### src/rtl/async_fifo_rd_ctrl.sv
// Read-side controller of the dual-clock byte FIFO. Synchronises the Gray write
// pointer, owns the read pointer, and presents memory data as first-word-fall-through
// with a one-entry skid register so a ready consumer sees one word per cycle.
module async_fifo_rd_ctrl #(
  parameter int unsigned DATA_W     = 8,
  parameter int unsigned ADDR_W     = 6,
  parameter int unsigned AEMPTY_THR = 4
) (
  input  logic              clk_rd,
  input  logic              rst,
  input  logic [ADDR_W:0]   wr_ptr_gray,
  output logic [ADDR_W:0]   rd_ptr_gray,
  output logic              mem_rd_en,
  output logic [ADDR_W-1:0] mem_rd_addr,
  input  logic [DATA_W-1:0] mem_rd_data,
  output logic [DATA_W-1:0] dout,
  output logic              dout_valid,
  input  logic              dout_ready,
  output logic [ADDR_W:0]   rd_count,
  output logic              buf_empty,
  output logic              almost_empty
);

  localparam int unsigned PtrW = ADDR_W + 1;
  localparam logic [ADDR_W:0] AEmptyThr = PtrW'(AEMPTY_THR);

  function automatic logic [ADDR_W:0] gray2bin(input logic [ADDR_W:0] g);
    logic [ADDR_W:0] b;
    b[ADDR_W] = g[ADDR_W];
    for (int i = int'(ADDR_W) - 1; i >= 0; i--) begin
      b[i] = b[i+1] ^ g[i];
    end
    return b;
  endfunction

  function automatic logic [ADDR_W:0] bin2gray(input logic [ADDR_W:0] b);
    return b ^ (b >> 1);
  endfunction

  logic [ADDR_W:0]   wr_sync1_q, wr_sync2_q;
  logic [ADDR_W:0]   wr_bin_s;
  logic [ADDR_W:0]   rd_ptr_bin_q, rd_ptr_bin_inc;
  logic              pending_q;
  logic [DATA_W-1:0] skid_q, skid_d, dout_d;
  logic              skid_valid_q, skid_valid_d, dout_valid_d;
  logic              avail, pop;
  logic [1:0]        used;

  assign wr_bin_s       = gray2bin(wr_sync2_q);
  assign rd_count       = wr_bin_s - rd_ptr_bin_q;
  assign avail          = (rd_count != '0);
  assign pop            = dout_valid & dout_ready;
  // Slots already committed: held word, skid word and the word in flight from memory.
  assign used           = {1'b0, dout_valid} + {1'b0, skid_valid_q} + {1'b0, pending_q};
  assign mem_rd_en      = avail & ((used - {1'b0, pop}) < 2'd2);
  assign mem_rd_addr    = rd_ptr_bin_q[ADDR_W-1:0];
  assign rd_ptr_bin_inc = rd_ptr_bin_q + 1'b1;
  assign buf_empty      = ~avail & ~pending_q & ~dout_valid & ~skid_valid_q;
  assign almost_empty   = (rd_count <= AEmptyThr);

  // Two-flop synchroniser on the incoming Gray write pointer.
  always_ff @(posedge clk_rd or posedge rst) begin
    if (rst) begin
      wr_sync1_q <= '0;
      wr_sync2_q <= '0;
    end else begin
      wr_sync1_q <= wr_ptr_gray;
      wr_sync2_q <= wr_sync1_q;
    end
  end

  // Read pointer (binary and exported Gray) advance on each fetch; pending tracks in-flight data.
  always_ff @(posedge clk_rd or posedge rst) begin
    if (rst) begin
      rd_ptr_bin_q <= '0;
      rd_ptr_gray  <= '0;
      pending_q    <= 1'b0;
    end else begin
      pending_q <= mem_rd_en;
      if (mem_rd_en) begin
        rd_ptr_bin_q <= rd_ptr_bin_inc;
        rd_ptr_gray  <= bin2gray(rd_ptr_bin_inc);
      end
    end
  end

  // Route the landing word and the skid entry into the output register, preserving order.
  always_comb begin
    dout_d       = dout;
    dout_valid_d = dout_valid;
    skid_d       = skid_q;
    skid_valid_d = skid_valid_q;
    if (pending_q) begin
      if (!dout_valid) begin
        dout_d       = mem_rd_data;
        dout_valid_d = 1'b1;
      end else if (pop) begin
        if (skid_valid_q) begin
          // Older skid word goes out first; the landing word takes its place.
          dout_d = skid_q;
          skid_d = mem_rd_data;
        end else begin
          dout_d = mem_rd_data;
        end
      end else begin
        skid_d       = mem_rd_data;
        skid_valid_d = 1'b1;
      end
    end else if (pop) begin
      if (skid_valid_q) begin
        dout_d       = skid_q;
        skid_valid_d = 1'b0;
      end else begin
        dout_valid_d = 1'b0;
      end
    end
  end

  // Output and skid registers.
  always_ff @(posedge clk_rd or posedge rst) begin
    if (rst) begin
      dout         <= '0;
      dout_valid   <= 1'b0;
      skid_q       <= '0;
      skid_valid_q <= 1'b0;
    end else begin
      dout         <= dout_d;
      dout_valid   <= dout_valid_d;
      skid_q       <= skid_d;
      skid_valid_q <= skid_valid_d;
    end
  end

endmodule

### config.mk
export PLATFORM = asap7
export DESIGN_NAME = async_fifo_rd_ctrl
export DESIGN_NICKNAME = d
export VERILOG_FILES = /design/src/rtl/async_fifo_rd_ctrl.sv
export SDC_FILE = /design/constraint.sdc
export NUM_CORES = 1
export LEC_CHECK = 0
export BUFFER_PORTS_ARGS = -buffer_cell BUFx2_ASAP7_75t_R
export CORE_MARGIN = 1
export CORE_UTILIZATION = 52
export CORNER = TC
export DETAILED_ROUTE_END_ITERATION = 6
export HOLD_SLACK_MARGIN = 5.0
export PLACE_DENSITY = 0.86
export SYNTH_ARGS = -nofsm -noshare
export SYNTH_HDL_FRONTEND = slang
export SYNTH_SLANG_ARGS = --single-unit
### constraint.sdc
# times in ps, capacitances in fF
create_clock -name clk_rd -period 630 [get_ports clk_rd]
set_clock_uncertainty 10 [all_clocks]
set_input_delay 31.5 -clock clk_rd [delete_from_list [all_inputs] [get_ports clk_rd]]
set_output_delay 31.5 -clock clk_rd [all_outputs]
set_load 5 [all_outputs]
==> results of run 1 <==
==> cell usage in the layout (no fill, tap or decap), types with 8 or more instances in the layout <==
| cell | Yosys | layout |
|---|---|---|
| AND3x1 | 9 | 8 |
| AO21x1 | 18 | 18 |
| BUFx2 | 14 | 94 |
| BUFx3 | 0 | 15 |
| DFFASRHQNx1 | 46 | 46 |
| INVx1 | 34 | 33 |
| NAND2x1 | 29 | 28 |
| NOR2x1 | 17 | 17 |
| OA21x2 | 32 | 32 |
| OR2x2 | 9 | 9 |
| TIEHIx1 | 1 | 46 |
| XNOR2x2 | 14 | 14 |
==> final timing paths <==
path	slack, ps	cells past startpoint	endpoint
max reg2reg	17	19	rd_ptr_bin_q[2]
min	5	2	wr_sync1_q[2]
max	-8	17	buf_empty
min in group clk_rd	8	4	wr_sync1_q[6]
max in group asynchronous	565	2	dout_valid
min reg2reg	34	1	wr_sync2_q[6]
==> metal layers <==
metal  up-vias  wire [um]
M4          32         52
M5           0         29
M3         143        398
M1        1171          -
M7           -          0
M2        1605        277
M6           0          0
==> synth_stat cells (all sizes together) <==
master,number
NOR3,1
BUF,16
AOI211,1
AND2,8
XNOR2,20
OAI21,5
OR3,6
XOR2,4
NOR2,17
OA21,32
AO221,1
OR2,9
AOI21,4
INV,37
OR5,4
TIEHI,1
AOI221,1
AND5,1
OR4,3
AND3,9
OA222,2
MAJ,2
AND4,6
FA,1
OA211,3
AO21,18
NAND2,29
DFFASRHQN,46
AO22,1
==> final cells by class <==
class                      instances  area (um2)
clock inverter                     3       0.496
inverter                          37        1.69
clock buffer                       5       0.365
sequential                        46        17.4
tap                               64        1.87
timing repair buffer             107        8.24
tie                               46        2.01
fill                             378        23.7
multi-input combinational        188        20.3
==> power breakdown <==
part           total (mW)  internal [mW]  leakage (nW)  switching [mW]
Combinational       0.435          0.204          25.4           0.230
Clock              0.0416         0.0110         0.688          0.0306
Sequential          0.176          0.132          8.43          0.0445
==> sequential cells by signal (all words and copies together) (netlist names) <==
name          cells
dout              8
skid_q            8
rd_ptr_gray       7
wr_sync1_q        7
wr_sync2_q        7
rd_ptr_bin_q      6
dout_valid        1
pending_q         1
skid_valid_q      1
==> stage by stage <==
step	instances	setup TNS [ps]
floorplan	333	-297
global placement	437	0
detailed placement	437	0
CTS	494	-8.85
global route	496	-45.6
finish	496	-10.3
==> worst reg2reg max path, delay by kind of cell (launching register included) <==
family / cells / stage delay, ps
buffers and inverters: 3 / 73
flip-flops: 1 / 70
adder cells (fa/ha/maj): 1 / 23
XOR/XNOR: 6 / 195
AND/OR/NAND/NOR: 6 / 143
AO/OA/AOI/OAI: 3 / 82
==> cells by family (layout without fill, tap and decap cells) <==
logic type | after synthesis | after routing | synth area share (%)
and+or+nand+nor | 93 | 93 | 20.8
AOI/OAI and AO/OA | 68 | 68 | 17.8
buffers and inverters | 53 | 152 | 7.63
DFF | 46 | 46 | 42.8
xor gates and xnor gates | 24 | 24 | 9.67
adders and majority gates | 3 | 3 | 1.15
other | 1 | 46 | 0.107
==> what timing repair did <==
item                       CTS  global route
setup endpoints to repair    3             4
pin swaps                    9             3
hold endpoints to repair    25             0
hold buffers                43             0
resized for setup            2             8
setup buffers                6             2
==> impl_metrics.py, run 1 <==
metrics = {
    "clocking": {
        "path_clk_slew_ps": 46,
        "cts.sinks": 46,
        "clock_latency_ps": 59,
        "root_buffer": "BUFx2",
        "cts_buffers": 5,
        "htree_num_levels": 2,
        "ctsLongestPathBuffers": 2,
        "cts_tree": "done",
    },
    "routing": {
        "routedWlPerCell_um": 1.53,
        "viasPerCell": 5.95,
        "drt_iter0_drc": 40,
        "first_pass_iters": 3,
        "routed_wl_um": 757,
        "final_antenna_net_count": 0,
        "drc": 0,
        "vias": 2951,
    },
    "placement": {
        "dp_hpwl_um": 543,
        "placed_cell_area_um2": 47.4,
        "gp_congestion": 0.548,
        "place_ws_ps": 8.55,
        "io_buffers": 49,
    },
    "sta": {
        "fin_crit_ps": 638,
        "fmax_mhz": 1570,
        "fin_hold_ws_ps": 4.80,
        "hold_viol": 0,
        "period_share_pct": 101,
        "finalSetupViolations": 2,
        "final.setup.worst_slack_ps": -7.54,
        "rsz0062_at_grt": "true",
        "worst_pin_slew_ps": 198,
        "slew_headroom_pct": 38.0,
        "finalMaxSlewViolations": 0,
    },
    "final_layout": {
        "fin_nets": 450,
        "postLayoutCellArea_um2": 52.4,
        "area_delta_synth_final_pct": 28.6,
        "post-route-util_pct": 68.9,
        "drive_above_1_share_pct": 45.1,
        "antenna_cells": 0,
    },
    "setup_path": {
        "cp_max_fo": 5,
        "worst-path-buf-inv": 2,
        "critPathSlowestCell": "DFFASRHQNx1",
        "cp_top_family": "XOR/XNOR gates",
        "required_ps": 589,
        "worstPathArrival_ps": 596,
        "cpPeakStageDelay_ps": 71,
        "worstSetupStartpointType": "flip-flop",
        "path_class": "flip-flop to primary output",
        "r2r-start": "wr_sync2_q[3]",
        "cp-startpoint": "wr_sync2_q[6]",
        "endpoint_kind": "primary output",
        "worstPathCellList": "XOR2x2 -> XNOR2x1 -> XNOR2x1 -> XNOR2x2 -> XNOR2x2 -> AND2x4 -> FAx1 -> BUFx3 -> NAND2x2 -> NAND2x1 -> OA222x2 -> AO22x1 -> AND3x2 -> OR5x1 -> NOR2x1 -> AND4x1 -> BUFx3",
    },
    "power_and_ir_drop": {
        "leakagePower_nw": 34.5,
        "total_power_mw": 0.653,
        "vdd_drop_max_mv": 3.83,
        "powerDensity_nw_per_um2": 12500,
    },
    "synth": {
        "synth_warnings": 1,
        "netlist.area_leader.share_pct": 42.8,
        "synth_cell_type_count": 34,
        "yosys.area.top_type": "DFFASRHQNx1",
        "syn-cell-area_um2": 40.7,
        "ys_seq_area_share_pct": 42.8,
        "netlist_instances": 288,
        "ys_ff_latch": 46,
        "syn_area_per_cell_um2": 0.141,
        "yosys-top-cells-area": "DFFASRHQNx1, OA21x2, NAND2x1, XNOR2x2, AO21x1",
    },
    "global_route": {
        "grt_pass1_wl_mm": 1.27,
        "grt_busiest_layer": "M2",
        "overflow": 0,
        "use_m2_pct": 17.2,
        "grt_start_max_net_pins": 47,
        "groute.layer.m3.usage_pct": 16.7,
        "grt_use_m4_pct": 1.74,
        "grt_pass1_vias": 2888,
        "grt_usage_pct": 7.92,
    },
    "outcome": {
        "status": "finished, violations left",
        "failed_checks": "setup timing",
    },
    "run": {
        "drv_cap": 0,
    },
    "floorplanning": {
        "die_w_um": 10.8,
        "dieArea_um2": 118,
        "initial_core_util_pct": 53.5,
        "core_area_um2": 76.0,
        "io_pins": 50,
        "std_cell_rows": 32,
        "die_y_um": 10.8,
    },
    "worst_hold_path": {
        "hold_path.class": "primary input to asynchronous set/reset pin",
    },
}
No activity file was read; power rests on OpenSTA's default activity.
==> run 2: changes to the inputs <==
--- a/config.mk
+++ b/config.mk
@@ -12,6 +12,7 @@
 export DETAILED_ROUTE_END_ITERATION = 6
 export HOLD_SLACK_MARGIN = 5.0
 export PLACE_DENSITY = 0.86
+export REMOVE_ABC_BUFFERS = 1
 export SYNTH_ARGS = -nofsm -noshare
 export SYNTH_HDL_FRONTEND = slang
 export SYNTH_SLANG_ARGS = --single-unit
==> run 2 against run 1 <==
Against the previous run:
- the flow finishes with violations (hold timing, setup timing)
- clock power shrank 8.7%
- routed wire length down 4.8%
- first-iteration DRC count up 130%
- critical path type unchanged
- setup slack got worse by 3.8 ps
- flip-flop and latch count is the same
- fmax fell by 0.59%
- utilization shrank 0.86 points
- cell count fell by 1.0%
- non-clock buffer count is 5 lower
- sequential power hardly changed
- sequential share of layout area grew 0.42 points
- critical path depth unchanged
==> impl_metrics.py, run 2 (synthesized netlist as in run 1, its figures left out) <==
metrics = {
    "sta": {
        "worst_pin_slew_ps": 209,
        "finalMaxSlewViolations": 0,
        "fmax_mhz": 1560,
        "fin_hold_ws_ps": -0.939,
        "fin_crit_ps": 641,
        "final.setup.worst_slack_ps": -11.3,
        "hold_viol": 1,
        "slew_headroom_pct": 34.8,
        "finalSetupViolations": 2,
        "rsz0062_at_grt": "true",
        "tns_ps": -17.2,
        "period_share_pct": 102,
    },
    "routing": {
        "routed_wl_um": 721,
        "viasPerCell": 6.02,
        "final_antenna_net_count": 0,
        "drt_iter0_drc": 92,
        "first_pass_iters": 3,
        "vias": 2956,
        "routedWlPerCell_um": 1.47,
        "drc": 0,
    },
    "power_and_ir_drop": {
        "switching_share_pct": 46.3,
        "pwr-share-clk_pct": 5.9,
        "p_switching_mw": 0.299,
        "power.share.combinational_pct": 66.8,
        "total_power_mw": 0.645,
        "internal_power_mw": 0.346,
        "powerDensity_nw_per_um2": 12500,
        "leakagePower_nw": 34.1,
        "vdd_drop_max_mv": 3.75,
        "seqPwrFrac_pct": 27.3,
    },
    "final_layout": {
        "reg_top3": "dout x8, skid_q x8",
        "drive_above_1_share_pct": 44.5,
        "instances_no_fill": 491,
        "layout_common_cells": "BUFx2, DFFASRHQNx1, TIEHIx1, INVx1, OA21x2",
        "antenna_cells": 0,
        "area_delta_synth_final_pct": 27.0,
        "fin_nets": 445,
        "layout_commonest_cell": "BUFx2",
        "fillCellCount": 403,
    },
    "run": {
        "drv_cap": 0,
    },
    "clocking": {
        "root_buffer": "BUFx2",
        "ctsLongestPathBuffers": 2,
        "cts_tree": "done",
        "cts.sinks": 46,
        "clock_latency_ps": 56,
        "path_clk_slew_ps": 38,
        "cts_buffers": 5,
        "htree_num_levels": 2,
    },
    "outcome": {
        "status": "finished, violations left",
        "failed_checks": "hold timing, setup timing",
    },
    "setup_path": {
        "cp_max_fo": 5,
        "path_class": "flip-flop to primary output",
        "endpoint_kind": "primary output",
        "worstSetupStartpointType": "flip-flop",
        "required_ps": 589,
        "worstPathArrival_ps": 600,
    },
    "global_route": {
        "overflow": 0,
        "grt_pass1_vias": 2774,
        "grt_start_max_net_pins": 47,
        "grt_pass1_wl_mm": 1.20,
        "grt_usage_pct": 7.52,
    },
    "placement": {
        "gp_congestion": 0.546,
        "io_buffers": 49,
        "dp_hpwl_um": 539,
        "place_ws_ps": 5.70,
        "dp.cells": 436,
    },
    "floorplanning": {
        "initial_core_util_pct": 53.5,
        "core_area_um2": 76.0,
        "dieArea_um2": 118,
        "die_w_um": 10.8,
        "die_y_um": 10.8,
        "io_pins": 50,
        "std_cell_rows": 32,
    },
    "worst_hold_path": {
        "hold_path.class": "primary input to asynchronous set/reset pin",
    },
}
==> run 2: cell types whose count changed in the layout (fill, tap and decap cells not counted) <==
| cell | change |
|---|---|
| BUFx2 | -2 |
| BUFx3 | -1 |
| CKINVDCx5p33 | -1 |
| INVx3 | +1 |
| INVx4 | -2 |
==> run 2: worst paths after layout <==
path	end	cells past startpoint	startpoint	slack (ps)
worst max-delay path	buf_empty	17	wr_sync2_q[3]	-11
worst min-delay path	rd_ptr_gray[5]	2	rst	-0.9
worst max register to register	rd_ptr_bin_q[5]	19	wr_sync2_q[3]	17
worst min register to register	wr_sync2_q[1]	1	wr_sync1_q[1]	30
max in group asynchronous	rd_ptr_gray[2]	2	rst	557
min in group clk_rd	wr_sync1_q[1]	4	wr_ptr_gray[1]	11
==> run 2: area by class of cell <==
cell class	instances	area, um2	area share (%)
well taps	64	1.87	3.61
multi-input cells	188	20.3	39.2
flip-flops and latches	46	17.4	33.7
clock buffers	7	0.510	0.987
clock inverters	1	0.0729	0.141
inverters	37	1.69	3.27
repair buffers	102	7.86	15.2
tie cells	46	2.01	3.89
==> run 2: per-stage QoR <==
step / hold slack [ps] / cell area [um2] / utilization (%)
after floorplan: 11.1 / 41.3 / -
after global placement: 26.9 / 47.2 / 62.1
after detailed placement: 27.0 / 47.2 / 62.1
after CTS: 7.64 / 51.4 / 67.6
after global routing: 5.43 / 51.7 / 68.0
final: -0.939 / 51.7 / 68.0
==> run 2: power groups by stage <==
stage / logic (mW) / registers, mW / clock network [mW]
3_5_place_dp: 0.406 / 0.179 / 0
4_1_cts: 0.425 / 0.176 / 0.0386
5_1_grt: 0.448 / 0.179 / 0.0408
6_report: 0.431 / 0.176 / 0.0380
3_3_place_gp: 0.402 / 0.178 / 0
2_1_floorplan: 0.334 / 0.173 / 0
==> run 2: what timing repair did <==
action,CTS,global route
setup buffers,7,1
endpoints found under the setup margin,3,12
hold buffers,39,0
endpoints found under the hold margin,25,0
pin swaps,7,7
gates resized for setup,3,9
==> run 2: routing by layer <==
layer / up-vias / wire length [um] / global-route usage, %
M1: 1161 / - / -
M2: 1618 / 253 / 15.2
M3: 141 / 383 / 16.3
M4: 36 / 55 / 2.21
M5: 0 / 29 / 2.85
M6: 0 / 0 / 0
M7: - / 0 / 0
==> run 2: critical path, cell delays in order (launching register included) <==
cell and delay (ps):
DFFASRHQNx1 69, XNOR2x2 44, XNOR2x1 27, XNOR2x1 27, XNOR2x2 34, XNOR2x2 38, AND2x4 20, FAx1 21
BUFx3 32, BUFx3 20, XOR2x2 27, XNOR2x2 32, INVx2 8, AO21x1 21, OR5x1 55, NOR2x1 13
AND4x1 31, BUFx3 24
